==> src/rtl/uart_arb_pkg.sv <==
// Shared types and reset constants for the UART transmit arbiter.
package uart_arb_pkg;

  typedef enum logic [1:0] {
    ST_IDLE      = 2'd0,
    ST_START     = 2'd1,
    ST_WAIT_BUSY = 2'd2,
    ST_WAIT_DONE = 2'd3
  } arb_state_e;

  localparam int TX_DATA_RST = 0;

  // Owner resets to the last index so the rotating search begins at requester 0.
  function automatic int owner_rst(input int num_req);
    return num_req - 1;
  endfunction

endpackage

==> src/rtl/rr_pick.sv <==
// Combinational round-robin search: first set req bit at or after owner+1 (mod NUM_REQ).
module rr_pick #(
  parameter int NUM_REQ = 4,
  parameter int IW      = $clog2(NUM_REQ)
) (
  input  logic [NUM_REQ-1:0] req,
  input  logic [IW-1:0]      owner,
  output logic [IW-1:0]      winner,
  output logic               valid
);

  int idx;

  always_comb begin
    winner = owner;
    valid  = 1'b0;
    idx    = 0;
    // Offsets 1..NUM_REQ visit every requester once, the current owner last.
    for (int i = 1; i <= NUM_REQ; i++) begin
      idx = (int'(owner) + i) % NUM_REQ;
      if (!valid && req[IW'(idx)]) begin
        winner = IW'(idx);
        valid  = 1'b1;
      end
    end
  end

endmodule

==> src/rtl/uart_tx_arbiter.sv <==
// Round-robin arbiter sharing one UART byte transmitter among NUM_REQ sources.
// Optional WAIT_BUSY timeout with sticky tx_err when UART_ARB_TIMEOUT_EN is defined.
module uart_tx_arbiter
  import uart_arb_pkg::*;
#(
  parameter int NUM_REQ = 4,
  parameter int DATA_W  = 8,
  parameter int TIMEOUT = 1024
) (
  input  logic                        clk,
  input  logic                        rst_n,
  input  logic [NUM_REQ-1:0]          req,
  input  logic [NUM_REQ*DATA_W-1:0]   req_data,
  output logic [NUM_REQ-1:0]          grant,
  output logic [$clog2(NUM_REQ)-1:0]  owner,
  output logic                        tx_start,
  output logic [DATA_W-1:0]           tx_data,
  input  logic                        tx_busy,
  output logic                        arb_busy,
  output logic                        tx_err
);

  localparam int IW = $clog2(NUM_REQ);

  if (NUM_REQ < 2 || NUM_REQ > 8 || TIMEOUT < 1) begin : g_param_chk
    $error("uart_tx_arbiter: NUM_REQ must be 2..8 and TIMEOUT >= 1");
  end

  arb_state_e                      state_q, state_d;
  logic [NUM_REQ-1:0][DATA_W-1:0]  req_bytes;
  logic [IW-1:0]                   pick_idx;
  logic                            pick_vld;
  logic                            take;
  logic                            to_hit;

  assign req_bytes = req_data;

  rr_pick #(.NUM_REQ(NUM_REQ), .IW(IW)) u_pick (
    .req    (req),
    .owner  (owner),
    .winner (pick_idx),
    .valid  (pick_vld)
  );

  // A foreign frame on the line (tx_busy in IDLE) holds off arbitration.
  assign take = (state_q == ST_IDLE) && pick_vld && !tx_busy;

`ifdef UART_ARB_TIMEOUT_EN
  localparam int CW = $clog2(TIMEOUT + 1);
  localparam logic [CW-1:0] TO_LAST = CW'(TIMEOUT - 1);

  logic [CW-1:0] to_cnt;

  assign to_hit = (state_q == ST_WAIT_BUSY) && !tx_busy && (to_cnt == TO_LAST);

  always_ff @(posedge clk or negedge rst_n) begin
    if (!rst_n) begin
      to_cnt <= '0;
      tx_err <= 1'b0;
    end else begin
      to_cnt <= (state_q == ST_WAIT_BUSY) ? to_cnt + 1'b1 : '0;
      tx_err <= tx_err | to_hit;
    end
  end
`else
  assign to_hit = 1'b0;
  assign tx_err = 1'b0;
`endif

  always_comb begin
    state_d = state_q;
    case (state_q)
      ST_IDLE:      if (take) state_d = ST_START;
      ST_START:     state_d = ST_WAIT_BUSY;
      ST_WAIT_BUSY: if (tx_busy) state_d = ST_WAIT_DONE;
                    else if (to_hit) state_d = ST_IDLE;
      ST_WAIT_DONE: if (!tx_busy) state_d = ST_IDLE;
      default:      state_d = ST_IDLE;
    endcase
  end

  always_ff @(posedge clk or negedge rst_n) begin
    if (!rst_n) begin
      state_q  <= ST_IDLE;
      grant    <= '0;
      owner    <= IW'(owner_rst(NUM_REQ));
      tx_start <= 1'b0;
      tx_data  <= DATA_W'(TX_DATA_RST);
      arb_busy <= 1'b0;
    end else begin
      state_q  <= state_d;
      grant    <= '0;
      tx_start <= (state_q == ST_START);
      arb_busy <= (state_d != ST_IDLE);
      if (take) begin
        grant[pick_idx] <= 1'b1;
        owner           <= pick_idx;
        tx_data         <= req_bytes[pick_idx];
      end
    end
  end

endmodule

==> config.mk <==
export PLATFORM = ihp-sg13g2
export DESIGN_NAME = uart_tx_arbiter
export DESIGN_NICKNAME = d
export VERILOG_FILES = /design/src/rtl/uart_arb_pkg.sv /design/src/rtl/rr_pick.sv /design/src/rtl/uart_tx_arbiter.sv
export SDC_FILE = /design/constraint.sdc
export NUM_CORES = 1
export LEC_CHECK = 0
export ABC_AREA = 1
export BUFFER_PORTS_ARGS = -buffer_cell sg13g2_buf_2
export CAP_MARGIN = 20
export CORE_ASPECT_RATIO = 1.1
export CORE_UTILIZATION = 35
export CTS_BUF_LIST = sg13g2_buf_16
export DETAILED_ROUTE_END_ITERATION = 6
export PLACE_DENSITY = 0.57
export SLEW_MARGIN = 10
export SYNTH_ARGS = -nofsm -noshare
export SYNTH_HDL_FRONTEND = slang
export SYNTH_SLANG_ARGS = --single-unit
==> constraint.sdc <==
create_clock -name clk -period 1.6 [get_ports clk]
set_input_delay 0.08 -clock clk [delete_from_list [all_inputs] [get_ports clk]]
set_output_delay 0.08 -clock clk [all_outputs]
set_load 0.05 [all_outputs]
==> metrics.md, run 1 <==
| Metric | Value |
|---|---|
| Fin crit period | 1.431 ns |
| Worst Path Buf+Inv | 4 |
| Mapped Avg Cell Area | 14.03 um^2 |
| CP max stage delay | 0.26 ns |
| Max_cap viols | 0 |
| Critical-path top delay cell | dfrbpq_2 |
| Core area | 5982 um^2 |
| Vias in the first global route | between 1000 and 1500 |
| Arr. time, crit path | 1.45 ns |
| CTS tree | built |
| Share of the synthesized area in the top cell type | 40.03% |
| GRT overflow | 0 |
| Tot GR Track Use | 5.681% |
| Worst Path Required | 1.62 ns |
| Hold-fix buffer count after cts | 0 |
| Layout Nets | 263 |
| Initial DRC count | 97 |
| Std-Cell Rows | 21 |
| Synth top area cells | dfrbpq_1, nand3_1, nand2_1, nor2b_1, nor2_1 |
| Crit path max fanout | 8 |
| Yosys warnings | 1 |
| Share of cells above drive strength 1 | 39.29% |
| Post-DP Area | approximately 2700 um^2 |
| Critical path type | flip-flop to flip-flop |
| Die ar. | 13080 um^2 |
| Num CTS Buffers | 5 |
| Most frequent cells in the layout | buf_2, nand3_1, nand2_1 |
| Initial Util | 36.82% |
| Fin. max-slew vios | 0 |
| Status | completed |
| Clock skew | 0.002848 ns |
| Post-route cell area | between 2000 and 3000 um^2 |
| Hold Path Class | input pin to async pin |
| H-tree depth | 2 |
| Die Y | roughly 120 um |
| Die width | 110.6 um |
| First-pass GRT wire length | 8186 um |
| Crit path launch type | flip-flop |
| Worst setup EP type | flip-flop |
| Final period util | 89.43% |
| Area Overhead vs Synth | 32.78% |
| Initial antenna violation count | 0 |
| Largest area contributor in the netlist | dfrbpq_1 |
| Synth unique cells | 29 |
| Post-Syn Instances | 157 |
| Post-Syn Area | 2203 um^2 |
| Max Clk Rate | 698.9 MHz |
| Worst slew pin tran | 0.2535 ns |
| First-pass DRT Iterations | 4 |
| N_taps | 0 |
| Clk buf depth | 2 |
| Hpwl dp | roughly 4300 um |
| Diodes inserted | 0 |
| Clock Sinks | 18 |
| Avg WL per Cell | 22.83 um |
| Sequential area share after synthesis | between 40 and 50% |
| Vias/cell | 5.134 |
| Detail Route Antenna Nets | 0 |
| RSZ-0062 raised after global routing | no |
| Crit-path cells | inv_8, nand2_2, nand2_2, nand2_2, nand2_2, inv_2, nand2_2, nand2b_2, nand3_1, buf_2, buf_2, nand3_1, nand3_1, nor2b_1, nor2b_2 |
| Top delay family on crit path | simple AND/OR/NAND/NOR gates |
| Drt drc | 0 |
| Rel. slew slack | about nine tenths |
| Synth Net Count | 196 |
| Final Hold Vio Count | 0 |
| I/O pins | 56 |
| DR vias | 1150 |
| Clock Pin Slew Worst Setup and Hold Paths | 0.02 ns |
| Max-fanout violation count | 0 |
| Pin count of the biggest net entering global routing | 9 |
| Final setup fails | 0 |
| Commonest non-fill, non-tap cell in the layout | buf_2 |
| GP Congestion | 0.5095 |
| Drt total wl | roughly 5100 um |
| Most frequent cell on the critical path | nand2_2 |
| Synth Register Bits | 18 |
| Worst-Skew Late Latency | between 0.1 and 0.15 ns |
| Setup total negative slack | 0 ns |
| Clock root cell | buf_16 |
| PortBufs | 54 |
==> path summary, 6_finish.rpt <==
kind | start | to | slack (ns) | cells after the start
hold reg to reg | state_q[0] | tx_start | 0.29 | 2
setup / recovery | owner[0] | tx_data[5] | 0.17 | 15
setup reg to reg | owner[0] | tx_data[5] | 0.17 | 15
max in group asynchronous | rst_n | tx_data[5] | 1.15 | 2
min in group clk | tx_busy | state_q[0] | 0.14 | 3
hold / removal | rst_n | tx_start | 0.13 | 1
==> metal layers <==
metal / routed length (um) / share of wire (%) / global-route usage [%]
Metal5: 0 / 0 / 0
Metal2: 2719 / 53 / 14.14
Metal3: 2371 / 46 / 9.201
Metal4: 24 / 0.47 / 0
==> worst reg2reg max path: cells and delay by family, from the launching register on <==
kind | cells | stage delay, ns
AND/OR/NAND/NOR | 11 | 0.69
buffers and inverters | 4 | 0.36
flip-flops | 1 | 0.26
==> sequential cells by signal, summed over array words and instances (netlist names) <==
name	count
tx_start	1
owner	2
arb_busy	1
grant	4
state_q	2
tx_data	8
==> synth_stat cells, drive strengths merged <==
library cell,instances
nand2b,10
nor3,2
buf,7
xor2,1
nand3b,1
dfrbpq,18
a21oi,7
or3,1
tielo,1
o21ai,2
nand4,1
nor2b,21
xnor2,3
nor2,17
nand3,26
a22oi,1
inv,7
nand2,31
==> through the flow <==
step                      cells  utilization, %  setup slack [ns]  hold slack [ns]
after floorplan             157               -            0.1971           0.1770
after global placement      216           44.59           0.06639           0.2677
after detailed placement    216           44.59           0.01986           0.2712
after CTS                   223           48.56           0.01723           0.1287
after global routing        224           48.89           0.01047           0.1276
final                       224           48.89            0.1691           0.1321
==> timing repair <==
item,in CTS,in global routing
setup buffers,0,1
gates resized for setup,0,5
endpoints found under the setup margin,0,12
==> area by class of cell <==
type,count,area [um^2]
Sequential cell,18,883.6
Timing Repair Buffer,67,593.3
Clock buffer,5,226.8
Tie cell,1,7.258
Inverter,7,54.43
Clock inverter,2,10.89
Multi-Input combinational cell,124,1149
Fill cell,358,3057
==> kinds of logic after synthesis <==
logic type / synth area share [%]
AOI/OAI and AO/OA: 4.694
xor gates and xnor gates: 2.636
buffers and inverters: 7.661
DFF: 40.03
other: 0.3295
and+or+nand+nor: 44.65
Power of run 1 is left out: the tool's default activity adds up to more than one toggle a clock period on the data nets, which glitch-free logic cannot reach.
==> inputs of run 2 (changes only) <==
- ABC_AREA: 1 -> unset
- CTS_CLUSTER_SIZE: unset -> 6
- PLACE_DENSITY: 0.57 -> 0.59
==> metrics.md, run 2 <==
| Metric | Value |
|---|---|
| Clock Sinks | 18 (unchanged) |
| GRT overflow | 0 (unchanged) |
| Fin. max-slew vios | 0 (unchanged) |
| Hold WS | 0.1324 ns (+0.0003200 ns) |
| RSZ-0062 raised after global routing | no |
| Hpwl dp | 3681 um (-14%) |
| Std-Cell Rows | 20 (-4.8%) |
| Arr. time, crit path | 1.21 ns (-0.24 ns) |
| Drt drc | 0 (unchanged) |
| Max Clk Rate | 817.7 MHz (+17%) |
| Crit path launch type | flip-flop |
| Pin count of the biggest net entering global routing | 9 (unchanged) |
| Die width | 105.4 um (-4.7%) |
| Synth cell count leaders | inv_1, dfrbpq_1, a221oi_1 |
| PortBufs | 54 (unchanged) |
| Drt total wl | 4501 um (-12%) |
| N_taps | 0 (unchanged) |
| R2R depth | 6 (-9) |
| Most frequent cells in the layout | buf_2, inv_1, dfrbpq_1 |
| Yosys warnings | 1 (unchanged) |
| Area Overhead vs Synth | 36.31% |
| Clk buf depth | 2 (unchanged) |
| LEAKAGE | 182.7 nW |
| Post-Syn Instances | 116 (-26%) |
| Clock Pin Slew Worst Setup and Hold Paths | 0.02 ns (about the same) |
| DRT Metal2 WL | 2689 um (-1.1%) |
| Share of the synthesized area in the top cell type | 46.20% (+6.2 points) |
| Crit path launch | owner[0] |
| Post-Syn Area | 1909 um^2 (-13%) |
| Worst-Skew Late Latency | 0.13 ns (about the same) |
| Final setup fails | 0 (unchanged) |
| Largest area contributor in the netlist | dfrbpq_1 |
| Final Hold Vio Count | 0 (unchanged) |
| Worst Path Required | 1.59 ns (-0.03 ns) |
| Initial antenna violation count | 0 (unchanged) |
| Synth top area cells | dfrbpq_1, a221oi_1, mux2_1, inv_1, nor2b_1 |
| Synth Register Bits | 18 (unchanged) |
| Vias in the first global route | 1059 (-18%) |
| Detail Route Antenna Nets | 0 (unchanged) |
| Critical-path top delay cell | dfrbpq_1 |
| DR vias | 975 (-15%) |
| Most frequent cell after synthesis | inv_1 |
| Post-CTS Setup Inserts | 0 (unchanged) |
| Clock skew | 0.0002515 ns (-0.002597 ns) |
| Vias/cell | 5.387 (+4.9%) |
| DR WL Metal3 | 1768 um (-25%) |
| Rel. slew slack | 85.69% (-4.2 points) |
| Fin crit period | 1.223 ns (-0.2080 ns) |
| Diodes inserted | 0 (unchanged) |
| Max VDD drop | 0.004287 V |
| Initial DRC count | 108 (+11%) |
| I/O pins | 56 (unchanged) |
| Post-CTS sizing | 0 (unchanged) |
| Clock root cell | buf_16 |
| Hold Path Class | input pin to async pin |
| CP max stage delay | 0.22 ns (-0.04 ns) |
| Synth Net Count | 155 (-21%) |
| DR WL Metal4 | 43 um (+79%) |
| Power density cells | 854.3 nW/um^2 |
| Largest registers | tx_data x8, grant x4 |
| Avg WL per Cell | 24.87 um (+8.9%) |
| Crit-path cells | nand2_1, a21oi_2, or3_1, buf_1, mux2_1, a221oi_1 |
| Final period util | 76.43% (-13 points) |
| R2R Setup Slk | 0.38 ns (+0.21 ns) |
| Mapped Avg Cell Area | 16.45 um^2 (+17%) |
| Synth unique cells | 27 (-6.9%) |
| Status | completed |
| First-pass DRT Iterations | 4 (unchanged) |
| Hold-fix buffer count after cts | 0 (unchanged) |
| Worst setup EP type | flip-flop |
| Die ar. | 11850 um^2 (-9.4%) |
| Commonest non-fill, non-tap cell in the layout | buf_2 |
| Most flops, register | tx_data |
| Sequential area share after synthesis | 46.20% (+6.2 points) |
| Tot GR Track Use | 5.496% (-0.19 points) |
| Max reg flops | 8 (unchanged) |
| First-pass GRT wire length | 7106 um (-13%) |
| Layout Nets | 220 (-16%) |
| H-tree depth | 2 (unchanged) |
| Initial Util | 36.03% (-0.79 points) |
| CTS tree | built |
| Die Y | 112.5 um (-4.9%) |
| Setup total negative slack | 0 ns (unchanged) |
| Max_cap viols | 0 (unchanged) |
| Share of cells above drive strength 1 | 34.25% (-5.0 points) |
| Reg-to-reg critical path startpoint | owner[0] |
| Reg2reg end | tx_data[6] |
| Max-fanout violation count | 0 (unchanged) |
| Critical path type | flip-flop to flip-flop |
| Core area | 5298 um^2 (-11%) |
| GP Congestion | 0.5436 (+6.7%) |
| Num CTS Buffers | 5 (unchanged) |
| Crit path max fanout | 8 (unchanged) |
| Top FF cell, synth | dfrbpq_1 |
| Worst slew pin tran | 0.3587 ns (+0.1053 ns) |
[run 2: changes by cell type in the layout (fill, tap and decap cells not counted), sizes merged, moves of 8 or more]
cell	change
nand2b	-8
inv	+19
nor2b	-10
nand2	-28
a221oi	+16
mux2	+8
nand3	-26
nor2	-13
[run 2: critical path, delay by kind of cell, from the launching register on]
| family | cells | cell delay, ns |
|---|---|---|
| multiplexers | 1 | 0.18 |
| flip-flops | 1 | 0.22 |
| AND/OR/NAND/NOR | 2 | 0.29 |
| AO/OA/AOI/OAI | 2 | 0.22 |
| buffers and inverters | 1 | 0.17 |
[run 2: cell families after synthesis]
family / count (synthesis) / synth area share (%)
buffers and inverters: 33 / 13.40
multiplexers: 8 / 7.605
other: 1 / 0.3802
AND/OR/NAND/NOR: 32 / 15.97
AO/OA/AOI/OAI: 24 / 16.44
flip-flops: 18 / 46.20
[run 2: power by group]
part | switching (mW) | internal (mW)
Sequential | 0.0566 | 0.815
Clock | 0.153 | 0.458
Combinational | 0.467 | 0.274
Total | 0.676 | 1.55
[run 2: through the flow]
stage | std cells | area [um^2] | utilization (%) | setup slack (ns) | power, mW
finish | 181 | 2602 | 49.11 | 0.3771 | 2.223
global route | 181 | 2602 | 49.11 | 0.2549 | 2.321
CTS | 181 | 2602 | 49.11 | 0.3725 | 2.237
detailed placement | 174 | 2364 | 44.62 | 0.3893 | 1.618
global placement | 174 | 2364 | 44.62 | 0.4402 | 1.605
floorplan | 116 | 1909 | - | 0.4722 | 1.468
[run 2: how the worst max path moves through the flow]
stage            endpoint  cells after the start  slack (ns)
2_1_floorplan  tx_data[0]                      7        0.47
3_3_place_gp   tx_data[3]                      6        0.44
3_5_place_dp   tx_data[6]                      6        0.39
4_1_cts        tx_data[6]                      6        0.37
5_1_grt        tx_data[4]                      5        0.25
6_report       tx_data[6]                      6        0.38
[run 2: layer usage]
layer | GRT usage, % | share of wire [%] | vias up
Metal1 | - | - | 538
Metal5 | 0 | 0 | -
Metal2 | 15.15 | 60 | 427
Metal3 | 7.757 | 39 | 10
Metal4 | 0 | 0.96 | 0
[run 2: cell type report]
cell class,count,area [um^2]
clock inverters,2,10.89
tie cells,1,7.258
repair buffers,65,569.7
fillers,334,2696
inverters,26,141.5
multi-input cells,64,763.9
clock buffers,5,226.8
flip-flops and latches,18,881.8
No activity file was read; power rests on OpenSTA's default activity.
==> inputs of run 3 (changes only) <==
- ABC_AREA: unset -> 1
- PLACE_DENSITY: 0.59 -> 0.6
- clock period: 1.6 -> 1.1 ns (I/O delays scaled with it)
==> metrics.md, run 3 (synthesis results as in run 1) <==
| Metric | Value |
|---|---|
| Drt total wl | 5575 um (+24%) |
| Fin crit period | 1.369 ns (+0.1465 ns) |
| Vias/cell | 5.027 (-6.7%) |
| GRT overflow | 0 (unchanged) |
| Crit path max fanout | 6 (-2) |
| Setup total negative slack | -3.238 ns (-3.238 ns) |
| Share of cells above drive strength 1 | 46.09% (+12 points) |
| Worst Path Required | 1.12 ns (-0.47 ns) |
| CP max stage delay | 0.19 ns (-0.03 ns) |
| Std-Cell Rows | 21 (+5.0%) |
| Die width | 110.6 um (+5.0%) |
| Clock skew | 0.001761 ns (+0.001510 ns) |
| Hold Path Depth | 3 |
| Most frequent cells in the layout | buf_2, buf_1, nand3_1 |
| Clock root cell | buf_16 |
| Clock Sinks | 18 (unchanged) |
| Layout fillers | 363 (+8.7%) |
| Layout Nets | 294 (+34%) |
| Worst setup EP type | flip-flop |
| Hold Path Class | input pin to flip-flop |
| Vias in the first global route | 1339 (+26%) |
| Final period util | 124.5% (+48 points) |
| Hold Path Origin | tx_busy |
| Reg-to-reg critical path startpoint | owner[0] |
| Clk buf depth | 2 (unchanged) |
| Initial Util | 36.82% (+0.79 points) |
| Crit path launch type | flip-flop |
| Most flops, register | tx_data |
| Max_cap viols | 0 (unchanged) |
| Core area | 5982 um^2 (+13%) |
| Rel. slew slack | 93.06% (+7.4 points) |
| Endpoint, Worst Hold | state_q[0] |
| N_taps | 0 (unchanged) |
| Final setup fails | 16 (+16) |
| CTS tree | built |
| H-tree depth | 2 (unchanged) |
| Critical path type | flip-flop to flip-flop |
| Num CTS Buffers | 5 (unchanged) |
| I/O pins | 56 (unchanged) |
| Die Y | 118.2 um (+5.1%) |
| First-pass DRT Iterations | 4 (unchanged) |
| Largest registers | tx_data x8, grant x4 |
| Clock Pin Slew Worst Setup and Hold Paths | 0.02 ns (about the same) |
| PortBufs | 54 (unchanged) |
| Detail Route Antenna Nets | 0 (unchanged) |
| Critical-path top delay cell | dfrbpq_2 |
| Setup ws final | -0.2694 ns (-0.6465 ns) |
| Max-fanout violation count | 0 (unchanged) |
| Hpwl dp | 4451 um (+21%) |
| Crit-path cells | buf_8, inv_16, nand2_2, nand2_2, nor2_2, nand3_1, nand2_2, nand2b_2, nand3_1, buf_4, nor2_2, a21oi_1, nor2b_1, nor2b_2 |
| Final Hold Vio Count | 0 (unchanged) |
| Most frequent cell on the critical path | nand2_2 |
| Avg WL per Cell | 21.78 um (-12%) |
| Tot GR Track Use | 5.855% (+0.36 points) |
| Failing checks | setup timing |
| Commonest non-fill, non-tap cell in the layout | buf_2 |
| Pin count of the biggest net entering global routing | 9 (unchanged) |
| RSZ-0062 raised after global routing | yes |
| R2R depth | 14 (+8) |
| Fin util | 56.69% (+7.6 points) |
| Max reg flops | 8 (unchanged) |
| Initial antenna violation count | 0 (unchanged) |
| Status | finished, violations left |
| Hold-fix buffer count after cts | 0 (unchanged) |
| Initial DRC count | 82 (-24%) |
| Worst-Skew Late Latency | 0.13 ns (about the same) |
| GP Congestion | 0.5054 (-7.0%) |
| Diodes inserted | 0 (unchanged) |
| Drt drc | 0 (unchanged) |
| First-pass GRT wire length | 8460 um (+19%) |
| Worst slew pin tran | 0.1741 ns (-0.1846 ns) |
| Area Overhead vs Synth | 53.95% |
| R2R Setup Slk | -0.27 ns (-0.65 ns) |
| Fin. max-slew vios | 0 (unchanged) |
| DR vias | 1287 (+32%) |
| Max Clk Rate | 730.2 MHz (-11%) |
| Reg2reg end | tx_data[5] |
| Die ar. | 13080 um^2 (+10%) |
| Arr. time, crit path | 1.39 ns (+0.18 ns) |
run 3: changes by cell type in the layout (fill, tap and decap cells not counted), moves of 14 or more:
cell and change:
a221oi_1 -16, buf_1 +17, inv_1 -23, nand2_1 +14, nand2_2 +14, nand3_1 +26
run 3: how the worst max path moves through the flow:
stage | start | to | slack (ns) | cells past startpoint
after floorplan | owner[0] | tx_data[3] | -0.18 | 15
after global placement | owner[0] | tx_data[4] | -0.26 | 11
after detailed placement | owner[0] | tx_data[4] | -0.28 | 11
after CTS | owner[0] | tx_data[6] | -0.23 | 14
after global routing | owner[0] | tx_data[5] | -0.37 | 13
final | owner[0] | tx_data[5] | -0.27 | 14
run 3: routing by layer:
layer	routed length, um	up-vias	share of wire (%)	global-route usage, %
Metal1	-	717	-	-
Metal2	3055	545	55	15.28
Metal3	2397	25	43	8.816
Metal4	121	0	2.2	0.1841
Metal5	0	-	0	0
run 3: critical path, delay by kind of cell, from the launching register on:
family,cells,cell delay [ns]
AOI/OAI and AO/OA,1,0.09
buffers and inverters,3,0.24
DFF,1,0.19
and+or+nand+nor,10,0.74
run 3: final cells by class:
type                    instances  area, um^2  share of cell area, %
clock buffers                   5       226.8                  6.688
clock inverters                 3       16.33                 0.4815
inverters                       7       81.65                  2.408
multi-input cells             124        1214                  35.79
flip-flops and latches         18       885.4                  26.11
tie cells                       1       7.258                 0.2140
repair buffers                 98       959.8                  28.30
run 3: what timing repair did:
action,4_1_cts,5_1_grt
endpoints found under the hold margin,0,0
gates resized for setup,17,10
setup endpoints to repair,16,16
setup buffers,12,3
pin swaps,8,10
run 3: per-stage QoR:
| stage | setup WS, ns | hold slack (ns) | area [um^2] | std cells |
|---|---|---|---|---|
| 2_1_floorplan | -0.1841 | 0.1520 | 2253 | 157 |
| 3_3_place_gp | -0.2577 | 0.2539 | 2910 | 236 |
| 3_5_place_dp | -0.2850 | 0.2495 | 2910 | 236 |
| 4_1_cts | -0.2317 | 0.1119 | 3355 | 254 |
| 5_1_grt | -0.3690 | 0.1212 | 3391 | 256 |
| 6_report | -0.2694 | 0.1157 | 3391 | 256 |
Power of run 3 is left out for the same reason.
